This run uses the IHP SG13G2 PDK with a modified .lib file. The gates' delay, capacitance and power values were changed, so the results differ from those of the original IHP SG13G2. The other PDK files (.lef, .gds, wire RC) are unchanged.

## src/rtl/text_cursor_ctrl.sv

```systemverilog
// Write-side controller for the text character RAM: decodes UART bytes and drives cursor-managed RAM writes.
// Optional feature: define TEXT_CLEAR_ON_RESET_EN to sweep the screen with spaces after every reset.
module text_cursor_ctrl #(
   parameter int COLS  = 32,
   parameter int ROWS  = 4,
   parameter int COL_W = 5,
   parameter int ROW_W = 2
) (
   input  logic             clk,
   input  logic             reset,
   input  logic             rx_valid,
   input  logic [7:0]       rx_data,
   output logic             rx_ready,
   output logic             ram_we,
   output logic [ROW_W-1:0] ram_row,
   output logic [COL_W-1:0] ram_col,
   output logic [7:0]       ram_wdata,
   output logic [ROW_W-1:0] cur_row,
   output logic [COL_W-1:0] cur_col,
   output logic             busy
);

   localparam logic [COL_W-1:0] COL_LAST = COL_W'(COLS - 1);
   localparam logic [ROW_W-1:0] ROW_LAST = ROW_W'(ROWS - 1);
   localparam logic [7:0]       CH_SPACE = 8'h20;
   localparam logic [7:0]       CH_CR    = 8'h0D;
   localparam logic [7:0]       CH_LF    = 8'h0A;
   localparam logic [7:0]       CH_BS    = 8'h08;
   localparam logic [7:0]       CH_FF    = 8'h0C;

   typedef enum logic {
      S_IDLE  = 1'b0,
      S_CLEAR = 1'b1
   } state_t;

   state_t           state_q, state_d;
   logic [ROW_W-1:0] cur_row_q, cur_row_d;
   logic [COL_W-1:0] cur_col_q, cur_col_d;
   logic [ROW_W-1:0] swp_row_q, swp_row_d;
   logic [COL_W-1:0] swp_col_q, swp_col_d;
   logic             swp_done_q, swp_done_d;
   logic             ram_we_q, ram_we_d;
   logic [ROW_W-1:0] ram_row_q, ram_row_d;
   logic [COL_W-1:0] ram_col_q, ram_col_d;
   logic [7:0]       ram_wdata_q, ram_wdata_d;
   logic             rx_ready_q, rx_ready_d;
   logic             busy_q, busy_d;

   logic             accept;
   logic             printable;
   logic [ROW_W-1:0] row_inc;
   logic [COL_W-1:0] col_inc;
   logic [ROW_W-1:0] swp_src_row;
   logic [COL_W-1:0] swp_src_col;
   logic [ROW_W-1:0] swp_nxt_row;
   logic [COL_W-1:0] swp_nxt_col;
   logic             swp_nxt_done;

   assign accept    = rx_valid && rx_ready_q;
   assign printable = (rx_data >= 8'h20) && (rx_data <= 8'h7E);
   assign row_inc   = (cur_row_q == ROW_LAST) ? '0 : cur_row_q + 1'b1;
   assign col_inc   = (cur_col_q == COL_LAST) ? '0 : cur_col_q + 1'b1;

   // The FF accept itself writes cell (0,0), so the sweep pointer steps from
   // the origin when idle and from the live pointer while clearing.
   assign swp_src_row = (state_q == S_IDLE) ? '0 : swp_row_q;
   assign swp_src_col = (state_q == S_IDLE) ? '0 : swp_col_q;

   always_comb begin
      swp_nxt_row  = swp_src_row;
      swp_nxt_col  = swp_src_col + 1'b1;
      swp_nxt_done = 1'b0;
      if (swp_src_col == COL_LAST) begin
         swp_nxt_col = '0;
         if (swp_src_row == ROW_LAST) begin
            swp_nxt_row  = '0;
            swp_nxt_done = 1'b1;
         end else begin
            swp_nxt_row = swp_src_row + 1'b1;
         end
      end
   end

   always_comb begin
      state_d     = state_q;
      cur_row_d   = cur_row_q;
      cur_col_d   = cur_col_q;
      swp_row_d   = swp_row_q;
      swp_col_d   = swp_col_q;
      swp_done_d  = swp_done_q;
      ram_we_d    = 1'b0;
      ram_row_d   = ram_row_q;
      ram_col_d   = ram_col_q;
      ram_wdata_d = ram_wdata_q;
      rx_ready_d  = rx_ready_q;
      busy_d      = busy_q;

      case (state_q)
         S_IDLE: begin
            if (accept) begin
               if (printable) begin
                  ram_we_d    = 1'b1;
                  ram_row_d   = cur_row_q;
                  ram_col_d   = cur_col_q;
                  ram_wdata_d = rx_data;
                  cur_col_d   = col_inc;
                  if (cur_col_q == COL_LAST) begin
                     cur_row_d = row_inc;
                  end
               end else begin
                  case (rx_data)
                     CH_CR: begin
                        cur_col_d = '0;
                     end
                     CH_LF: begin
                        cur_col_d = '0;
                        cur_row_d = row_inc;
                     end
                     CH_BS: begin
                        if (cur_col_q != '0) begin
                           ram_we_d    = 1'b1;
                           ram_row_d   = cur_row_q;
                           ram_col_d   = cur_col_q - 1'b1;
                           ram_wdata_d = CH_SPACE;
                           cur_col_d   = cur_col_q - 1'b1;
                        end else if (cur_row_q != '0) begin
                           ram_we_d    = 1'b1;
                           ram_row_d   = cur_row_q - 1'b1;
                           ram_col_d   = COL_LAST;
                           ram_wdata_d = CH_SPACE;
                           cur_row_d   = cur_row_q - 1'b1;
                           cur_col_d   = COL_LAST;
                        end
                     end
                     CH_FF: begin
                        state_d     = S_CLEAR;
                        rx_ready_d  = 1'b0;
                        busy_d      = 1'b1;
                        ram_we_d    = 1'b1;
                        ram_row_d   = '0;
                        ram_col_d   = '0;
                        ram_wdata_d = CH_SPACE;
                        swp_row_d   = swp_nxt_row;
                        swp_col_d   = swp_nxt_col;
                        swp_done_d  = swp_nxt_done;
                     end
                     default: begin
                     end
                  endcase
               end
            end
         end

         S_CLEAR: begin
            if (swp_done_q) begin
               state_d    = S_IDLE;
               rx_ready_d = 1'b1;
               busy_d     = 1'b0;
               cur_row_d  = '0;
               cur_col_d  = '0;
               swp_row_d  = '0;
               swp_col_d  = '0;
               swp_done_d = 1'b0;
            end else begin
               ram_we_d    = 1'b1;
               ram_row_d   = swp_row_q;
               ram_col_d   = swp_col_q;
               ram_wdata_d = CH_SPACE;
               swp_row_d   = swp_nxt_row;
               swp_col_d   = swp_nxt_col;
               swp_done_d  = swp_nxt_done;
            end
         end

         default: begin
            state_d = S_IDLE;
         end
      endcase
   end

   always_ff @(posedge clk or negedge reset) begin
      if (!reset) begin
`ifdef TEXT_CLEAR_ON_RESET_EN
         state_q    <= S_CLEAR;
         rx_ready_q <= 1'b0;
         busy_q     <= 1'b1;
`else
         state_q    <= S_IDLE;
         rx_ready_q <= 1'b1;
         busy_q     <= 1'b0;
`endif
         cur_row_q   <= '0;
         cur_col_q   <= '0;
         swp_row_q   <= '0;
         swp_col_q   <= '0;
         swp_done_q  <= 1'b0;
         ram_we_q    <= 1'b0;
         ram_row_q   <= '0;
         ram_col_q   <= '0;
         ram_wdata_q <= 8'h00;
      end else begin
         state_q     <= state_d;
         rx_ready_q  <= rx_ready_d;
         busy_q      <= busy_d;
         cur_row_q   <= cur_row_d;
         cur_col_q   <= cur_col_d;
         swp_row_q   <= swp_row_d;
         swp_col_q   <= swp_col_d;
         swp_done_q  <= swp_done_d;
         ram_we_q    <= ram_we_d;
         ram_row_q   <= ram_row_d;
         ram_col_q   <= ram_col_d;
         ram_wdata_q <= ram_wdata_d;
      end
   end

   assign rx_ready  = rx_ready_q;
   assign busy      = busy_q;
   assign ram_we    = ram_we_q;
   assign ram_row   = ram_row_q;
   assign ram_col   = ram_col_q;
   assign ram_wdata = ram_wdata_q;
   assign cur_row   = cur_row_q;
   assign cur_col   = cur_col_q;

endmodule

```

## config.mk

```make
export PLATFORM = ihp-sg13g2
export DESIGN_NAME = text_cursor_ctrl
export DESIGN_NICKNAME = d
export VERILOG_FILES = /design/src/rtl/text_cursor_ctrl.sv
export SDC_FILE = /design/constraint.sdc
export NUM_CORES = 1
export LEC_CHECK = 0
export BUFFER_PORTS_ARGS = -buffer_cell sg13g2_buf_2
export CAP_MARGIN = 20
export CORE_ASPECT_RATIO = 0.75
export CORE_MARGIN = 20
export CORE_UTILIZATION = 57
export DETAILED_ROUTE_END_ITERATION = 12
export LIB_FILES = /design/modified/sg13g2_stdcell_typ_1p20V_25C.lib
export PLACE_DENSITY = 0.88
export SLEW_MARGIN = 5
export SYNTH_ARGS = -nofsm -noshare
export SYNTH_HDL_FRONTEND = slang
export SYNTH_SLANG_ARGS = --single-unit
```

## constraint.sdc

```tcl
create_clock -name clk -period 3.2 [get_ports clk]
set_clock_uncertainty 0.15 [all_clocks]
set_input_delay 0.48 -clock clk [delete_from_list [all_inputs] [get_ports clk]]
set_output_delay 0.48 -clock clk [all_outputs]
set_load 0.05 [all_outputs]
```

## ihp-sg13g2_excerpts/config.mk

```make
# From ihp-sg13g2/config.mk (excerpt)
# The design's config.mk overrides what is set with ?=.
export DONT_USE_CELLS += \
sg13g2_lgcp_1 \
sg13g2_sighold \
sg13g2_slgcp_1 \
sg13g2_dfrbp_2
export CORE_MARGIN ?= 17.5
export PLACE_DENSITY ?= 0.65
export MIN_ROUTING_LAYER    ?= Metal2
export MAX_ROUTING_LAYER    ?= Metal5
```

## ihp-sg13g2_excerpts/tech.lef

```lef
# From ihp-sg13g2/lef/sg13g2_tech.lef (excerpt)
LAYER Metal2
  TYPE ROUTING ;
  DIRECTION VERTICAL ;
  PITCH 0.48 ;
  WIDTH 0.20 ;
END Metal2
LAYER Metal3
  TYPE ROUTING ;
  DIRECTION HORIZONTAL ;
  PITCH 0.42 ;
  WIDTH 0.20 ;
END Metal3
LAYER Metal4
  TYPE ROUTING ;
  DIRECTION VERTICAL ;
  PITCH 0.48 ;
  WIDTH 0.20 ;
END Metal4
LAYER Metal5
  TYPE ROUTING ;
  DIRECTION HORIZONTAL ;
  PITCH 0.42 ;
  WIDTH 0.20 ;
END Metal5
# From ihp-sg13g2/lef/sg13g2_stdcell.lef (excerpt)
SITE CoreSite
  CLASS CORE ;
  SIZE 0.48 BY 3.78 ;
END CoreSite
```

## ihp-sg13g2_excerpts/setRC.tcl

```tcl
# From ihp-sg13g2/setRC.tcl (excerpt)
# kohm/um and pF/um, for estimates until the routed wires are extracted.
set_layer_rc -layer Metal2 -resistance 2.53519E-03 -capacitance 1.69121E-04
set_layer_rc -layer Metal3 -resistance 1.54329E-03 -capacitance 1.82832E-04
set_layer_rc -layer Metal4 -resistance 6.31424E-04 -capacitance 1.66454E-04
set_layer_rc -layer Metal5 -resistance 6.84051E-04 -capacitance 8.57431E-05
set_wire_rc -signal -resistance 2.07259E-03 -capacitance 1.73072E-04
set_wire_rc -clock -resistance 2.48603E-03 -capacitance 1.44812E-04
```

## ihp-sg13g2_excerpts/modified/cells.lib

```liberty
/* modified .lib: these are not the original PDK's values */
/* Excerpt of the modified library that the flow read. Cells: for some kinds of gate, the type with
   the most instances after synthesis of run 1. It also covers part of the worst setup path after
   synthesis of run 1. Delay tables are given for some arcs of that path, cut to the rows and
   columns near its slews and loads. Where several tables fit an arc's edges, the slowest sets its
   delay; tables that set no delay on this path are left out. The other tables are samples, cut to
   their first index points. Everything else is left out. */
/* /design/modified/sg13g2_stdcell_typ_1p20V_25C.lib (modified) */
library (sg13g2_stdcell_typ_1p20V_25C) {
  delay_model : table_lookup;
  capacitive_load_unit (1,pf);
  leakage_power_unit : "1pW";
  time_unit : "1ns";
  voltage_unit : "1V";
  nom_voltage : 1.2;
  power_lut_template (POWER_7x7ds1) {
    variable_1 : input_transition_time;
    variable_2 : total_output_net_capacitance;
  }
  lu_table_template (TIMING_DELAY_7x7ds1) {
    variable_1 : input_net_transition;
    variable_2 : total_output_net_capacitance;
  }
  power_lut_template (passive_POWER_7x1ds1) {
    variable_1 : input_transition_time;
  }
  cell (sg13g2_a21o_2) {
    area : 14.5152;
    pin (X) {
      direction : "output";
      function : "((A1*A2)+B1)";
      timing () {
        related_pin : "B1";
        timing_sense : positive_unate;
        timing_type : combinational;
        when : "(A1 * !A2)";
        cell_rise (TIMING_DELAY_7x7ds1) {
          index_1 ("0.0186, 0.0966, 0.174");
          index_2 ("0.001, 0.0468");
          values ( \
            "0.0833651, 0.189588", \
            "0.138524, 0.247437", \
            "0.173551, 0.286973" \
          );
        }
      }
    }
    pin (A1) {
      direction : "input";
      capacitance : 0.00281177;
      rise_capacitance : 0.0027787;
      fall_capacitance : 0.00284485;
    }
    pin (A2) {
      direction : "input";
      capacitance : 0.00280561;
      rise_capacitance : 0.00283187;
      fall_capacitance : 0.00277935;
    }
    pin (B1) {
      direction : "input";
      capacitance : 0.00266607;
      rise_capacitance : 0.00271141;
      fall_capacitance : 0.00262074;
    }
  }
  cell (sg13g2_a221oi_1) {
    area : 14.5152;
    cell_leakage_power : 271.512;
    pin (Y) {
      direction : "output";
      function : "!((A1*A2)+(B1*B2)+C1)";
    }
    pin (A1) {
      direction : "input";
      capacitance : 0.00287755;
      rise_capacitance : 0.00285301;
      fall_capacitance : 0.00290209;
    }
    pin (A2) {
      direction : "input";
      capacitance : 0.0029124;
      rise_capacitance : 0.00295924;
      fall_capacitance : 0.00286556;
    }
    pin (B1) {
      direction : "input";
      capacitance : 0.00283679;
      rise_capacitance : 0.00282872;
      fall_capacitance : 0.00284486;
    }
    pin (B2) {
      direction : "input";
      capacitance : 0.00292997;
      rise_capacitance : 0.00299269;
      fall_capacitance : 0.00286726;
    }
    pin (C1) {
      direction : "input";
      capacitance : 0.00277022;
      rise_capacitance : 0.00284537;
      fall_capacitance : 0.00269508;
    }
  }
  cell (sg13g2_and2_1) {
    area : 9.072;
    cell_leakage_power : 178.893;
    pin (X) {
      direction : "output";
      function : "(A*B)";
      timing () {
        related_pin : "A";
        timing_sense : positive_unate;
        timing_type : combinational;
        cell_rise (TIMING_DELAY_7x7ds1) {
          index_1 ("0.0186, 0.0966");
          index_2 ("0.001, 0.0234, 0.039");
          values ( \
            "0.0755791, 0.153993, 0.203815", \
            "0.112275, 0.191799, 0.241534" \
          );
        }
      }
    }
    pin (A) {
      direction : "input";
      capacitance : 0.00244086;
      rise_capacitance : 0.0024426;
      fall_capacitance : 0.00243911;
    }
    pin (B) {
      direction : "input";
      capacitance : 0.00243468;
      rise_capacitance : 0.00248592;
      fall_capacitance : 0.00238343;
    }
  }
  cell (sg13g2_buf_1) {
    area : 7.2576;
    cell_leakage_power : 131.277;
    pin (X) {
      direction : "output";
      function : "A";
    }
    pin (A) {
      direction : "input";
      capacitance : 0.00233129;
      rise_capacitance : 0.00236151;
      fall_capacitance : 0.00230107;
    }
  }
  cell (sg13g2_buf_8) {
    area : 23.5872;
    pin (X) {
      direction : "output";
      function : "A";
      timing () {
        related_pin : "A";
        timing_sense : positive_unate;
        timing_type : combinational;
        cell_rise (TIMING_DELAY_7x7ds1) {
          index_1 ("0.0186, 0.0966, 0.174");
          index_2 ("0.001, 0.1872, 0.312");
          values ( \
            "0.102243, 0.235541, 0.315818", \
            "0.171432, 0.306882, 0.386886", \
            "0.216445, 0.355488, 0.43532" \
          );
        }
      }
    }
    pin (A) {
      direction : "input";
      capacitance : 0.00882275;
      rise_capacitance : 0.00897012;
      fall_capacitance : 0.0086754;
    }
  }
  cell (sg13g2_dfrbpq_1) {
    area : 48.9888;
    cell_leakage_power : 781.089;
    pin (Q) {
      direction : "output";
      function : "IQ";
      timing () {
        related_pin : "CLK";
        timing_sense : non_unate;
        timing_type : rising_edge;
        cell_fall (TIMING_DELAY_7x7ds1) {
          index_1 ("0.0186, 0.0966");
          index_2 ("0.039, 0.0648, 0.108");
          values ( \
            "0.377783, 0.466331, 0.614502", \
            "0.436485, 0.524987, 0.672923" \
          );
        }
      }
    }
    pin (CLK) {
      direction : "input";
      capacitance : 0.00252041;
      rise_capacitance : 0.00270211;
      fall_capacitance : 0.00230842;
      internal_power () {
        rise_power (passive_POWER_7x1ds1) {
          index_1 ("0.0186, 0.0966, 0.174");
          values ( \
            "0.0127038, 0.0122596, 0.0122899" \
          );
        }
      }
    }
    pin (D) {
      direction : "input";
      capacitance : 0.00129185;
      rise_capacitance : 0.00128267;
      fall_capacitance : 0.00130105;
    }
    pin (RESET_B) {
      direction : "input";
      capacitance : 0.00462886;
      rise_capacitance : 0.0046379;
      fall_capacitance : 0.00462133;
    }
    ff (IQ,IQN) {
      clear : "RESET_B'";
      clocked_on : "CLK";
      next_state : "D";
    }
  }
  cell (sg13g2_inv_1) {
    area : 5.4432;
    cell_leakage_power : 83.1642;
    pin (Y) {
      direction : "output";
      function : "!(A)";
      timing () {
        related_pin : "A";
        timing_sense : negative_unate;
        timing_type : combinational;
        cell_rise (TIMING_DELAY_7x7ds1) {
          index_1 ("0.0186, 0.0966");
          index_2 ("0.001, 0.0234, 0.039");
          values ( \
            "0.0300245, 0.123949, 0.18708", \
            "0.0581568, 0.185973, 0.251619" \
          );
        }
      }
    }
    pin (A) {
      direction : "input";
      capacitance : 0.00332624;
      rise_capacitance : 0.00338627;
      fall_capacitance : 0.00326622;
    }
  }
  cell (sg13g2_mux2_1) {
    area : 18.144;
    cell_leakage_power : 214.315;
    pin (X) {
      direction : "output";
      function : "(!S*A0)+(S*A1)";
      timing () {
        related_pin : "A0";
        timing_sense : positive_unate;
        timing_type : combinational;
        cell_rise (TIMING_DELAY_7x7ds1) {
          index_1 ("0.0186, 0.0966");
          index_2 ("0.001, 0.0234");
          values ( \
            "0.103424, 0.195873", \
            "0.149915, 0.242799" \
          );
        }
      }
    }
    pin (A0) {
      direction : "input";
      capacitance : 0.00216883;
      rise_capacitance : 0.00220195;
      fall_capacitance : 0.0021357;
    }
    pin (A1) {
      direction : "input";
      capacitance : 0.00225;
      rise_capacitance : 0.00228298;
      fall_capacitance : 0.00221701;
    }
    pin (S) {
      direction : "input";
      capacitance : 0.00393924;
      rise_capacitance : 0.00397534;
      fall_capacitance : 0.00390314;
    }
  }
  cell (sg13g2_nand2_1) {
    area : 7.2576;
    cell_leakage_power : 73.121;
    pin (Y) {
      direction : "output";
      function : "!(A*B)";
      internal_power () {
        related_pin : "B";
        rise_power (POWER_7x7ds1) {
          index_1 ("0.0186, 0.0966");
          index_2 ("0.001, 0.0234");
          values ( \
            "0.00226342, 0.00243461", \
            "0.00208641, 0.00227666" \
          );
        }
      }
    }
    pin (A) {
      direction : "input";
      capacitance : 0.00314566;
      rise_capacitance : 0.00319113;
      fall_capacitance : 0.0031002;
    }
    pin (B) {
      direction : "input";
      capacitance : 0.00324615;
      rise_capacitance : 0.00337467;
      fall_capacitance : 0.00311762;
    }
  }
  cell (sg13g2_nand2b_2) {
    area : 14.5152;
    pin (Y) {
      direction : "output";
      function : "!(!A_N*B)";
      timing () {
        related_pin : "A_N";
        timing_sense : positive_unate;
        timing_type : combinational;
        cell_fall (TIMING_DELAY_7x7ds1) {
          index_1 ("0.0186, 0.0966");
          index_2 ("0.001, 0.0468, 0.078");
          values ( \
            "0.147374, 0.329408, 0.446204", \
            "0.214177, 0.396604, 0.513551" \
          );
        }
      }
    }
    pin (A_N) {
      direction : "input";
      capacitance : 0.00239765;
      rise_capacitance : 0.00243298;
      fall_capacitance : 0.00236234;
    }
    pin (B) {
      direction : "input";
      capacitance : 0.00612107;
      rise_capacitance : 0.00622213;
      fall_capacitance : 0.00602;
    }
  }
  cell (sg13g2_nor2_1) {
    area : 7.2576;
    cell_leakage_power : 140.97;
    pin (Y) {
      direction : "output";
      function : "!(A+B)";
    }
    pin (A) {
      direction : "input";
      capacitance : 0.00258458;
      rise_capacitance : 0.00256035;
      fall_capacitance : 0.0026088;
    }
    pin (B) {
      direction : "input";
      capacitance : 0.0024812;
      rise_capacitance : 0.00254385;
      fall_capacitance : 0.00241854;
    }
  }
  cell (sg13g2_nor4_2) {
    area : 21.7728;
    pin (Y) {
      direction : "output";
      function : "!(A+B+C+D)";
      timing () {
        related_pin : "B";
        timing_sense : negative_unate;
        timing_type : combinational;
        cell_rise (TIMING_DELAY_7x7ds1) {
          index_1 ("0.0186, 0.0966, 0.174, 0.3294");
          index_2 ("0.001, 0.0468");
          values ( \
            "0.112786, 0.404082", \
            "0.139678, 0.432382", \
            "0.157181, 0.454891", \
            "0.181297, 0.497571" \
          );
        }
      }
    }
    pin (A) {
      direction : "input";
      capacitance : 0.00489505;
      rise_capacitance : 0.0048385;
      fall_capacitance : 0.00495159;
    }
    pin (B) {
      direction : "input";
      capacitance : 0.00485959;
      rise_capacitance : 0.00484484;
      fall_capacitance : 0.00487432;
    }
    pin (C) {
      direction : "input";
      capacitance : 0.00482125;
      rise_capacitance : 0.00484513;
      fall_capacitance : 0.00479737;
    }
    pin (D) {
      direction : "input";
      capacitance : 0.00470387;
      rise_capacitance : 0.00486088;
      fall_capacitance : 0.00454687;
    }
  }
  cell (sg13g2_o21ai_1) {
    area : 9.072;
    cell_leakage_power : 105.111;
    pin (Y) {
      direction : "output";
      function : "!((A1+A2)*B1)";
      timing () {
        related_pin : "B1";
        timing_sense : negative_unate;
        timing_type : combinational;
        when : "(!A1 * A2)";
        cell_rise (TIMING_DELAY_7x7ds1) {
          index_1 ("0.0966, 0.174, 0.3294");
          index_2 ("0.001, 0.0234, 0.039");
          values ( \
            "0.0604903, 0.17818, 0.242824", \
            "0.0756399, 0.221974, 0.291914", \
            "0.0971111, 0.292307, 0.377438" \
          );
        }
      }
      internal_power () {
        related_pin : "B1";
        rise_power (POWER_7x7ds1) {
          index_1 ("0.0186, 0.0966");
          index_2 ("0.001, 0.0234");
          values ( \
            "0.00132913, 0.00173218", \
            "0.00120876, 0.00154695" \
          );
        }
      }
    }
    pin (A1) {
      direction : "input";
      capacitance : 0.00333783;
      rise_capacitance : 0.00342954;
      fall_capacitance : 0.00324613;
    }
    pin (A2) {
      direction : "input";
      capacitance : 0.00330719;
      rise_capacitance : 0.00349226;
      fall_capacitance : 0.00312212;
    }
    pin (B1) {
      direction : "input";
      capacitance : 0.00317753;
      rise_capacitance : 0.00326662;
      fall_capacitance : 0.00308844;
    }
  }
  cell (sg13g2_or2_1) {
    area : 9.072;
    cell_leakage_power : 130.98;
    pin (X) {
      direction : "output";
      function : "(A+B)";
    }
    pin (A) {
      direction : "input";
      capacitance : 0.00214781;
      rise_capacitance : 0.00213959;
      fall_capacitance : 0.00215603;
    }
    pin (B) {
      direction : "input";
      capacitance : 0.00199849;
      rise_capacitance : 0.0020436;
      fall_capacitance : 0.00195338;
    }
  }
  cell (sg13g2_or4_1) {
    area : 14.5152;
    pin (X) {
      direction : "output";
      function : "(A+B+C+D)";
      timing () {
        related_pin : "A";
        timing_sense : positive_unate;
        timing_type : combinational;
        cell_fall (TIMING_DELAY_7x7ds1) {
          index_1 ("0.0186, 0.0966");
          index_2 ("0.001, 0.0234");
          values ( \
            "0.219863, 0.322485", \
            "0.250762, 0.353358" \
          );
        }
      }
    }
    pin (A) {
      direction : "input";
      capacitance : 0.00225143;
      rise_capacitance : 0.00226289;
      fall_capacitance : 0.00223997;
    }
    pin (B) {
      direction : "input";
      capacitance : 0.00217252;
      rise_capacitance : 0.00220306;
      fall_capacitance : 0.00214199;
    }
    pin (C) {
      direction : "input";
      capacitance : 0.00214402;
      rise_capacitance : 0.00218837;
      fall_capacitance : 0.00209968;
    }
    pin (D) {
      direction : "input";
      capacitance : 0.00207259;
      rise_capacitance : 0.00216332;
      fall_capacitance : 0.00198187;
    }
  }
  cell (sg13g2_tielo) {
    area : 7.2576;
    cell_leakage_power : 58.4265;
    pin (L_LO) {
      direction : "output";
      function : "0";
    }
  }
  cell (sg13g2_xnor2_1) {
    area : 14.5152;
    cell_leakage_power : 253.197;
    pin (Y) {
      direction : "output";
      function : "!(A^B)";
      timing () {
        related_pin : "A";
        timing_sense : non_unate;
        timing_type : combinational;
        cell_rise (TIMING_DELAY_7x7ds1) {
          index_1 ("0.0186, 0.0966");
          index_2 ("0.001, 0.0234, 0.039");
          values ( \
            "0.0772425, 0.264709, 0.392413", \
            "0.116352, 0.310388, 0.438608" \
          );
        }
      }
    }
    pin (A) {
      direction : "input";
      capacitance : 0.00494718;
      rise_capacitance : 0.00497638;
      fall_capacitance : 0.00491797;
    }
    pin (B) {
      direction : "input";
      capacitance : 0.00447771;
      rise_capacitance : 0.00449646;
      fall_capacitance : 0.00445897;
    }
  }
}
```

(results with the modified .lib)
## Use of the excerpt's cells after synthesis of run 1

Cells by type:

| cell | count | area of all instances (sq um) |
|---|---|---|
| o21ai_1 | 41 | 372.0 |
| nand2_1 | 37 | 268.5 |
| dfrbpq_1 | 33 | 1616.6 |
| nor2_1 | 18 | 130.6 |
| inv_1 | 11 | 59.9 |
| a221oi_1 | 9 | 130.6 |
| buf_1 | 9 | 65.3 |
| and2_1 | 8 | 72.6 |
| mux2_1 | 6 | 108.9 |
| or2_1 | 5 | 45.4 |
| buf_8 | 3 | 70.8 |
| or4_1 | 3 | 43.5 |
| nor4_2 | 1 | 21.8 |
| a21o_2 | 1 | 14.5 |
| nand2b_2 | 1 | 14.5 |
| xnor2_1 | 1 | 14.5 |
| tielo | 1 | 7.3 |
| types not in the excerpt (18) | 67 | 711.1 |
| total | 255 | 3768.4 |

## Slew, load and delay along the worst setup path after synthesis of run 1

No wires, ideal clock.

- Path kind: register to register
- Clock arrival at the launching flip-flop: 0.0000 ns

Arc by arc:

| cell | arc | transitions | input slew (ns) | load capacitance (pF) | arc delay (ns) |
|---|---|---|---|---|---|
| dfrbpq_1 | CLK->Q | rise->fall | 0.0000 | 0.0536 | 0.4141 |
| buf_4 | A->X | fall->fall | 0.2616 | 0.0270 | 0.3000 |
| or4_1 | A->X | fall->fall | 0.0820 | 0.0086 | 0.2798 |
| nand2b_2 | A_N->Y | fall->fall | 0.0768 | 0.0196 | 0.2714 |
| nor4_2 | B->Y | fall->rise | 0.1647 | 0.0090 | 0.2069 |
| a21o_2 | B1->X | rise->rise | 0.1534 | 0.0090 | 0.1838 |
| buf_8 | A->X | rise->rise | 0.0626 | 0.0356 | 0.1663 |
| buf_8 | A->X | rise->rise | 0.0603 | 0.0325 | 0.1620 |
| nand2_1 | B->Y | rise->fall | 0.0574 | 0.0031 | 0.0990 |
| o21ai_1 | B1->Y | fall->rise | 0.1403 | 0.0013 | 0.0707 |

- Data arrival time: 2.1539 ns
- Required time: 2.8403 ns
- Path slack: 0.6864 ns

(results with the modified .lib)
==> results of run 1 <==
-- how the worst max path moves through the flow --
| stage | start | end | slack, ns | depth (start not counted) |
|---|---|---|---|---|
| CTS | rx_data[2] | cur_row[1] | 0.62 | 9 |
| finish | rx_data[2] | ram_col[4] | 0.55 | 9 |
| global route | rx_data[2] | cur_col[3] | 0.42 | 9 |
| detailed placement | rx_data[1] | cur_row[1] | 0.16 | 9 |
| floorplan | cur_col[0] | ram_row[1] | 0.69 | 9 |
| global placement | rx_data[2] | cur_col[2] | 0.22 | 7 |
-- cell families after synthesis --
logic type	Yosys count	share of synthesized area
compound gates	71	0.194
xor+xnor	2	0.00770
buf+inv	30	0.0713
flops	33	0.429
mux	6	0.0289
other cells	1	0.00193
simple gates	112	0.267
-- Yosys cell counts, types with 3 or more instances --
master / count
a21o_1: 6
nand4_1: 3
buf_2: 4
nor4_1: 3
and2_1: 8
and3_1: 3
nand2_1: 37
a21oi_1: 9
or2_1: 5
buf_8: 3
or3_1: 4
mux2_1: 6
o21ai_1: 41
a22oi_1: 4
nor3_1: 5
nand3_1: 8
inv_1: 11
nand2b_1: 8
buf_1: 9
nor2_1: 18
a221oi_1: 9
or4_1: 3
dfrbpq_1: 33
-- cell type report --
| cell class | instances | area [µm²] |
|---|---|---|
| clock buffer | 16 | 194 |
| fill | 292 | 1740 |
| inverter | 12 | 67.1 |
| multi-input combinational | 191 | 1880 |
| sequential | 33 | 1620 |
| tie | 1 | 7.26 |
| timing repair buffer | 56 | 517 |
-- cell usage in the layout, fill, tap and decap left out, types with 2 or more instances in the layout --
| cell | synthesis | final |
|---|---|---|
| o21ai_1 | 41 | 41 |
| buf_2 | 4 | 41 |
| nand2_1 | 37 | 37 |
| dfrbpq_1 | 33 | 33 |
| buf_1 | 9 | 19 |
| nor2_1 | 18 | 18 |
| inv_1 | 11 | 11 |
| a221oi_1 | 9 | 9 |
| a21oi_1 | 9 | 9 |
| buf_4 | 2 | 9 |
| nand2b_1 | 8 | 8 |
| and2_1 | 8 | 8 |
| nand3_1 | 8 | 8 |
| mux2_1 | 6 | 6 |
| a21o_1 | 6 | 6 |
| or2_1 | 5 | 5 |
| nor3_1 | 5 | 5 |
| or3_1 | 4 | 4 |
| a22oi_1 | 4 | 4 |
| and3_1 | 3 | 3 |
| nor4_1 | 3 | 3 |
| or4_1 | 3 | 3 |
| nand4_1 | 3 | 3 |
| buf_8 | 3 | 3 |
| and4_1 | 2 | 2 |
| nand3b_1 | 2 | 2 |
-- sequential cells by signal, summed over array words and instances (netlist names) --
name / count
swp_row_q: 2
state_q: 1
ram_we: 1
ram_row: 2
swp_done_q: 1
busy: 1
cur_row: 2
cur_col: 5
ram_wdata: 7
rx_ready: 1
swp_col_q: 5
ram_col: 5
-- stage by stage --
step | utilization | power, µW | area (µm²) | hold slack [ns] | setup slack [ns]
after floorplan | - | 1230 | 3770 | 0.277 | 0.686
after global placement | 0.679 | 1370 | 4080 | 0.289 | 0.220
after detailed placement | 0.679 | 1390 | 4080 | 0.298 | 0.162
after CTS | 0.711 | 1700 | 4280 | 0.173 | 0.619
after global routing | 0.711 | 1770 | 4280 | 0.180 | 0.422
final | 0.711 | 1700 | 4280 | 0.199 | 0.553
-- layer usage --
layer / wire [µm] / up-vias
Metal1: - / 1019
Metal5: 25 / -
Metal3: 4080 / 72
Metal2: 3810 / 960
Metal4: 348 / 2
-- report_power, final --
| group | internal (µW) | switching [µW] |
|---|---|---|
| combinational | 203 | 323 |
| sequential | 786 | 69.5 |
| clock | 209 | 108 |
| total | 1200 | 501 |
-- worst max-delay path: cells and delay by family --
kind                   cells  cell delay [ns]
buffers and inverters      3             0.94
multiplexers               1             0.20
AO/OA/AOI/OAI              4             1.02
AND/OR/NAND/NOR            1             0.14
==> results.toml, run 1 <==
[floorplanning]
die_area_um2 = 14800
io_pins = 36
die_w_um = 134
rows = 17
fp.dieH_um = 110
core_um2 = 6010
tap_cells = 0
initial_core_util = 0.627

[global_routing]
metal2_usage = 0.188
use_metal4 = 0.00191
overflow = 0
grt_max_degree = 9
grt_pass1_wl_um = 13300
use_metal3 = 0.138
grt_pass1_vias = 2057
antenna_found_initial = 0
top_usage_layer = "Metal2"
track_usage = 0.0805

[drt]
drtAntennaViolNets = 0
drc = 0
vias_per_cell = 6.64
vias = 2053
dr.pass1.iters = 4
wl_per_cell_um = 26.7
drt_iter0_drc = 148
wl_um = 8260

[cts]
htreeDepth = 3
cts_root_buf = "buf_4"
cts_max_path_buffers = 2
cts_made_buffers = 9
clk_pin_slew_ns = 0.08
cts_resized = 0
post-cts-setup-buffer-count = 0
ctsHoldBuffers = 0
cts_tree = "built"
clk_latency_ns = 0.47
clock_sinks = 33

[logic_synthesis]
yosysTopAreaCell = "dfrbpq_1"
synthCells = 255
synth_seq_area_share = 0.429
yosysUniqueCellTypes = 35
synth_ff_type = "dfrbpq_1"
synthesis.nets = 266
synth.avg_cell_area_um2 = 14.8
yosys_warnings = 1
syn_area_um2 = 3770
yosysTopAreaCellShare = 0.429
yosys-top-cells-area = "dfrbpq_1, o21ai_1, nand2_1"
ys_ff_latch = 33

[sta]
worst_pin_slew_ns = 0.583
drv_fanout = 0
period_share = 0.827
hold_viol = 0
finalCriticalPeriod_ns = 2.65
slew_violations = 0
relSlewSlack = 0.768
rsz0062_at_grt = "no"
setup_tns_ns = 0
finalSetupViolations = 0
clock.fmax_mhz = 378

[worst_setup_path]
rr_endpoint = "ram_wdata[3]"
end_kind = "flip-flop"
cp-start-kind = "input pin"
required_ns = 3.34
crit_path_max_incr_delay_ns = 0.47
path_class = "in -> reg"
worst_path_max_delay_cell = "a221oi_1"
reg2reg_depth = 8
ff2ff_setup_slack_ns = 0.66
crit_chain = "buf_2 > and4_1 > a221oi_1 > buf_1 > buf_1 > o21ai_1 > a221oi_1 > a21oi_1 > mux2_1"
r2r-start = "cur_col[3]"
path_max_fanout = 8
worst_ep_arrival_time_ns = 2.78

[hold_path]
hold_depth = 3
min_path_type = "in -> reg"
holdPathEnd = "ram_wdata[6]"
hold_start = "rx_data[6]"

[place]
place_congestion = 0.501
port_buffers = 34
dp_hpwl_um = 6340
place_inst = 293

[cells_and_area]
drive_above_1_share = 0.188
fin_nets = 315
fin_cells = 309
syn_to_final_growth_pct = 13.5
diodes = 0

[power]
leakage_uw = 0.148
ir_drop_mv = 2.11
power_density_nw_per_um2 = 397

[flow_run]
cap_violations = 0

[status]
status = "finished, final reports clean"
Note: power is estimated with default switching activity, not from simulation.
==> inputs of run 2 (changes only) <==
==> constraint.sdc (replaced) <==
create_clock -name clk -period 2.5 [get_ports clk]
set_clock_uncertainty 0.15 [all_clocks]
set_input_delay 0.375 -clock clk [delete_from_list [all_inputs] [get_ports clk]]
set_output_delay 0.375 -clock clk [all_outputs]
set_load 0.05 [all_outputs]
(results with the modified .lib)
==> run 2 against run 1 <==
Net effect:
- first-iteration DRC count unchanged
- critical path depth down 1
- via count rose by 2.6%
- wire length fell by 2.7%
- design area rose by 5.0%
- total power increased by 28%
- non-clock buffer count rose by 30
- sequential share of layout area shrank 1.7 points
- sequential power rose by 27%
- worst hold slack worse by 0.10 ns
- critical path type is now reg -> reg
- highest routed layer unchanged
==> results.toml, run 2 (synthesis gave the netlist of run 1 again) <==
[floorplanning]
core_um2 = 6010
fp.dieH_um = 110
tap_cells = 0
initial_core_util = 0.627
rows = 17
io_pins = 36
die_area_um2 = 14800
die_w_um = 134

[worst_setup_path]
reg2reg_depth = 8
r2r-start = "cur_col[1]"
worst_ep_arrival_time_ns = 2.43
worstSetupStartpoint = "cur_col[1]"
path_class = "reg -> reg"
crit_chain = "or4_1 > nand2b_2 > buf_1 > buf_1 > or3_1 > xnor2_1 > a22oi_1 > o21ai_1"
worst_path_max_delay_cell = "dfrbpq_2"
cp-start-kind = "flip-flop"
critPathMostFrequentCell = "buf_1"
required_ns = 2.59
rr_endpoint = "ram_row[1]"
crit_path_max_incr_delay_ns = 0.35
worstSetupEndpoint = "ram_row[1]"
path_max_fanout = 5
end_kind = "flip-flop"
ff2ff_setup_slack_ns = 0.16

[power]
power_density_nw_per_um2 = 485
p_sw_frac = 0.288
leakage_uw = 0.140
p_seq_frac = 0.499
switchingPower_uw = 626
intPower_uw = 1550
clockPowerShare = 0.182
ir_drop_mv = 6.29
combPwrFrac = 0.319

[cells_and_area]
postLayoutCellArea_um2 = 4490
fillCellCount = 268
drive_above_1_share = 0.189
layout_common_cells = "buf_1, buf_2, o21ai_1, nand2_1, dfrbpq_1"
diodes = 0
largest_reg_flops = 7
fin_nets = 345
final_common_cell = "buf_1"
syn_to_final_growth_pct = 19.2

[drt]
vias = 2107
drt_iter0_drc = 148
dr.pass1.iters = 5
drtAntennaViolNets = 0
drc = 0
wl_um = 8030
vias_per_cell = 6.22
wl_per_cell_um = 23.7

[global_routing]
grt_pass1_vias = 2082
grt_pass1_wl_um = 12900
grt_max_degree = 9
antenna_found_initial = 0
track_usage = 0.0775
overflow = 0

[place]
port_buffers = 34
place_congestion = 0.493
pre_cts_slack_ns = -0.181
placed_area_um2 = 4260
dp_hpwl_um = 6240

[sta]
finalCriticalPeriod_ns = 2.34
slew_violations = 0
layout_setup_ws_ns = 0.160
hold_viol = 0
clock.fmax_mhz = 427
relSlewSlack = 0.794
rsz0062_at_grt = "no"
worst_pin_slew_ns = 0.516
period_share = 0.936
finalSetupViolations = 0
drv_fanout = 0

[status]
status = "finished, final reports clean"

[cts]
clk_latency_ns = 0.46
cts_tree = "built"
htreeDepth = 3
clock_sinks = 33
cts_max_path_buffers = 2
cts_made_buffers = 9
cts_root_buf = "buf_4"
ctsHoldBuffers = 0
clk_pin_slew_ns = 0.08

[hold_path]
min_path_type = "in -> reg"

[flow_run]
cap_violations = 0
==> run 2: cell types whose count changed in the layout (fill, tap and decap cells not counted), sizes merged <==
cell | previous run | this run
buf | 72 | 102
==> run 2: through the flow <==
step	utilization	TNS (ns)	total power, µW	hold WS [ns]	instances
global placement	0.708	-0.332	1770	0.287	320
global route	0.747	0	2270	0.0721	339
finish	0.747	0	2180	0.0960	339
detailed placement	0.708	-1.49	1790	0.300	320
CTS	0.741	0	2180	0.0778	336
floorplan	-	0	1600	0.277	255
==> run 2: timing repair <==
action,4_1_cts,5_1_grt
setup endpoints to repair,0,7
resized for setup,0,3
setup buffers,0,3
endpoints found under the hold margin,0,0
==> run 2: metal layers <==
| layer | wire length [µm] | GRT usage |
|---|---|---|
| Metal3 | 4050 | 0.138 |
| Metal5 | 12 | 0 |
| Metal2 | 3630 | 0.174 |
| Metal4 | 338 | 0.00222 |
==> run 2: worst min path at each step <==
| stage | slack, ns | start | to | depth (start not counted) |
|---|---|---|---|---|
| after global placement | 0.29 | ram_wdata[6] | ram_wdata[6] | 2 |
| after global routing | 0.07 | rx_data[6] | ram_wdata[6] | 3 |
| final | 0.1 | rx_valid | rx_ready | 3 |
| after floorplan | 0.28 | swp_row_q[0] | swp_row_q[0] | 1 |
| after CTS | 0.08 | rx_valid | rx_ready | 3 |
| after detailed placement | 0.30 | ram_wdata[0] | ram_wdata[0] | 2 |
==> run 2: critical path, delay by kind of cell, from the launching register on <==
family / cells / cell delay [ns]
buf+inv: 2 / 0.39
compound gates: 2 / 0.31
simple gates: 3 / 0.79
flops: 1 / 0.35
xor+xnor: 1 / 0.12
==> run 2: area by class of cell <==
| class | count | area [µm²] | share of cell area |
|---|---|---|---|
| multi-input combinational | 191 | 1880 | 0.418 |
| inverter | 12 | 67.1 | 0.0149 |
| timing repair buffer | 86 | 726 | 0.162 |
| sequential | 33 | 1620 | 0.361 |
| clock buffer | 16 | 194 | 0.0432 |
| tie | 1 | 7.26 | 0.00162 |
==> run 2: power groups by stage <==
stage	clock [µW]	combinational (µW)	sequential [µW]
floorplan	0	338	1260
global placement	0	670	1100
detailed placement	0	684	1100
CTS	401	690	1080
global route	421	755	1100
finish	396	695	1090
==> inputs of run 3 (changes only) <==
--- a/config.mk
+++ b/config.mk
@@ -11,6 +11,7 @@
 export CORE_MARGIN = 20
 export CORE_UTILIZATION = 57
 export DETAILED_ROUTE_END_ITERATION = 12
+export GPL_TIMING_DRIVEN = 0
 export LIB_FILES = /design/modified/sg13g2_stdcell_typ_1p20V_25C.lib
 export PLACE_DENSITY = 0.88
 export SLEW_MARGIN = 5
==> constraint.sdc (replaced) <==
create_clock -name clk -period 2.5 [get_ports clk]
set_clock_uncertainty 0.15 [all_clocks]
set_input_delay 0.125 -clock clk [delete_from_list [all_inputs] [get_ports clk]]
set_output_delay 0.125 -clock clk [all_outputs]
set_load 0.05 [all_outputs]
(results with the modified .lib)
==> run 3 against run 2 <==
Net effect:
- flip-flop and latch count is the same
- largest cell class unchanged
- final cell count is 0.29% higher
- via count up 4.8%
==> results.toml, run 3 (synthesis gave the netlist of run 1 again) <==
[cells_and_area]
fin_nets = 346
post-route-util = 0.777
syn_to_final_growth_pct = 24.1
fillCellCount = 264
drive_above_1_share = 0.226
regArea_um2 = 1620
diodes = 0
fin_cells = 340
largest_reg_flops = 7
final_common_cell = "buf_2"
layout_common_cells = "buf_2, o21ai_1, nand2_1, dfrbpq_1, buf_1"
multi_input_area_um2 = 1890

[global_routing]
antenna_found_initial = 0
track_usage = 0.0835
grt_pass1_vias = 2144
overflow = 0
grt_max_degree = 9
grt_pass1_wl_um = 13900

[place]
port_buffers = 34
dp_hpwl_um = 6320
pre_cts_slack_ns = -0.628
place_congestion = 0.501
place_inst = 306

[sta]
worst_pin_slew_ns = 0.521
period_share = 0.970
hold_viol = 0
whs_ns = 0.135
slew_violations = 0
setup_tns_ns = 0
rsz0062_at_grt = "yes"
layout_setup_ws_ns = 0.0742
relSlewSlack = 0.792
drv_fanout = 0
finalSetupViolations = 0
finalCriticalPeriod_ns = 2.43
clock.fmax_mhz = 412

[cts]
cts_root_buf = "buf_4"
cts_max_path_buffers = 2
clock_sinks = 33
htreeDepth = 3
cts_tree = "built"
clk_pin_slew_ns = 0.08
cts_made_buffers = 9
clk_latency_ns = 0.44

[worst_setup_path]
crit_chain = "buf_8 > or4_1 > nand2b_2 > nor4_2 > buf_2 > a221oi_1 > buf_2 > nand3_1 > a22oi_1"
cp-start-kind = "flip-flop"
reg2reg_depth = 9
end_kind = "flip-flop"
path_max_fanout = 7
path_class = "reg -> reg"
worst_path_max_delay_cell = "dfrbpq_2"
critPathMostFrequentCell = "buf_2"
crit_path_max_incr_delay_ns = 0.34
worst_ep_arrival_time_ns = 2.51
required_ns = 2.58

[floorplanning]
die_w_um = 134
rows = 17
fp.dieH_um = 110
tap_cells = 0
io_pins = 36
initial_core_util = 0.627
die_area_um2 = 14800
core_um2 = 6010

[power]
leakage_uw = 0.134
ir_drop_mv = 3.35
power_density_nw_per_um2 = 482

[hold_path]
min_path_type = "in -> reg"
hold_depth = 3

[drt]
wl_um = 8770
vias = 2208
drtAntennaViolNets = 0
wl_per_cell_um = 25.8
drc = 0
dr.pass1.iters = 5
drt_iter0_drc = 246
vias_per_cell = 6.49

[status]
status = "finished, final reports clean"

[flow_run]
cap_violations = 0
## run 3: changes by cell type in the layout (fill, tap and decap cells not counted)
| cell | change |
|---|---|
| nand2_2 | +2 |
| inv_2 | +1 |
| dfrbpq_2 | -1 |
| nand2_1 | -2 |
| a21oi_1 | -1 |
| inv_1 | -1 |
| dfrbpq_1 | +1 |
| a21oi_2 | +1 |
| buf_8 | +3 |
| buf_4 | +2 |
| buf_2 | +5 |
| buf_1 | -19 |
| dlygate4sd3_1 | +10 |
## run 3: repair_timing
action / in CTS / in global routing
resized for setup: 16 / 7
hold endpoints to repair: 8 / 0
pin swaps: 2 / 5
endpoints found under the setup margin: 20 / 21
hold buffers: 10 / 0
setup buffers: 7 / 5
## run 3: final timing paths
path                         startpoint            to  slack, ns
max                          cur_col[0]    cur_col[3]       0.07
min                          rx_data[2]       state_q       0.14
max reg2reg                  cur_col[0]    cur_col[3]       0.07
min reg2reg                ram_wdata[5]  ram_wdata[5]       0.34
max in group asynchronous         reset    ram_col[1]       1.20
min in group asynchronous         reset  swp_col_q[2]       0.44
## run 3: area by class of cell
cell class / count / area share
Tie cell: 1 / 0.00155
Sequential cell: 33 / 0.347
Clock buffer: 16 / 0.0415
Multi-Input combinational cell: 191 / 0.404
Inverter: 12 / 0.0147
Timing Repair Buffer: 73 / 0.165
Buffer: 14 / 0.0272
## run 3: per-stage QoR
step | cell area (µm²) | total power (µW)
final | 4680 | 2250
after global routing | 4680 | 2350
after CTS | 4690 | 2270
after detailed placement | 4220 | 1830
after global placement | 4100 | 1790
after floorplan | 3790 | 1600
## run 3: report_power, final
| group | total (µW) | internal [µW] | switching [µW] |
|---|---|---|---|
| Sequential | 1090 | 1010 | 77.6 |
| Combinational | 768 | 332 | 437 |
| Clock | 398 | 268 | 131 |
## run 3: layer usage
metal,global-route usage,wire [µm]
Metal2,0.198,4100
Metal3,0.141,4170
Metal4,0.00159,490
Metal5,0,10
## run 3: worst max-delay path: cells and delay by family, from the launching register on
kind            cells  cell delay (ns)
compound gates      2             0.19
flops               1             0.34
buf+inv             3             0.69
simple gates        4             0.85
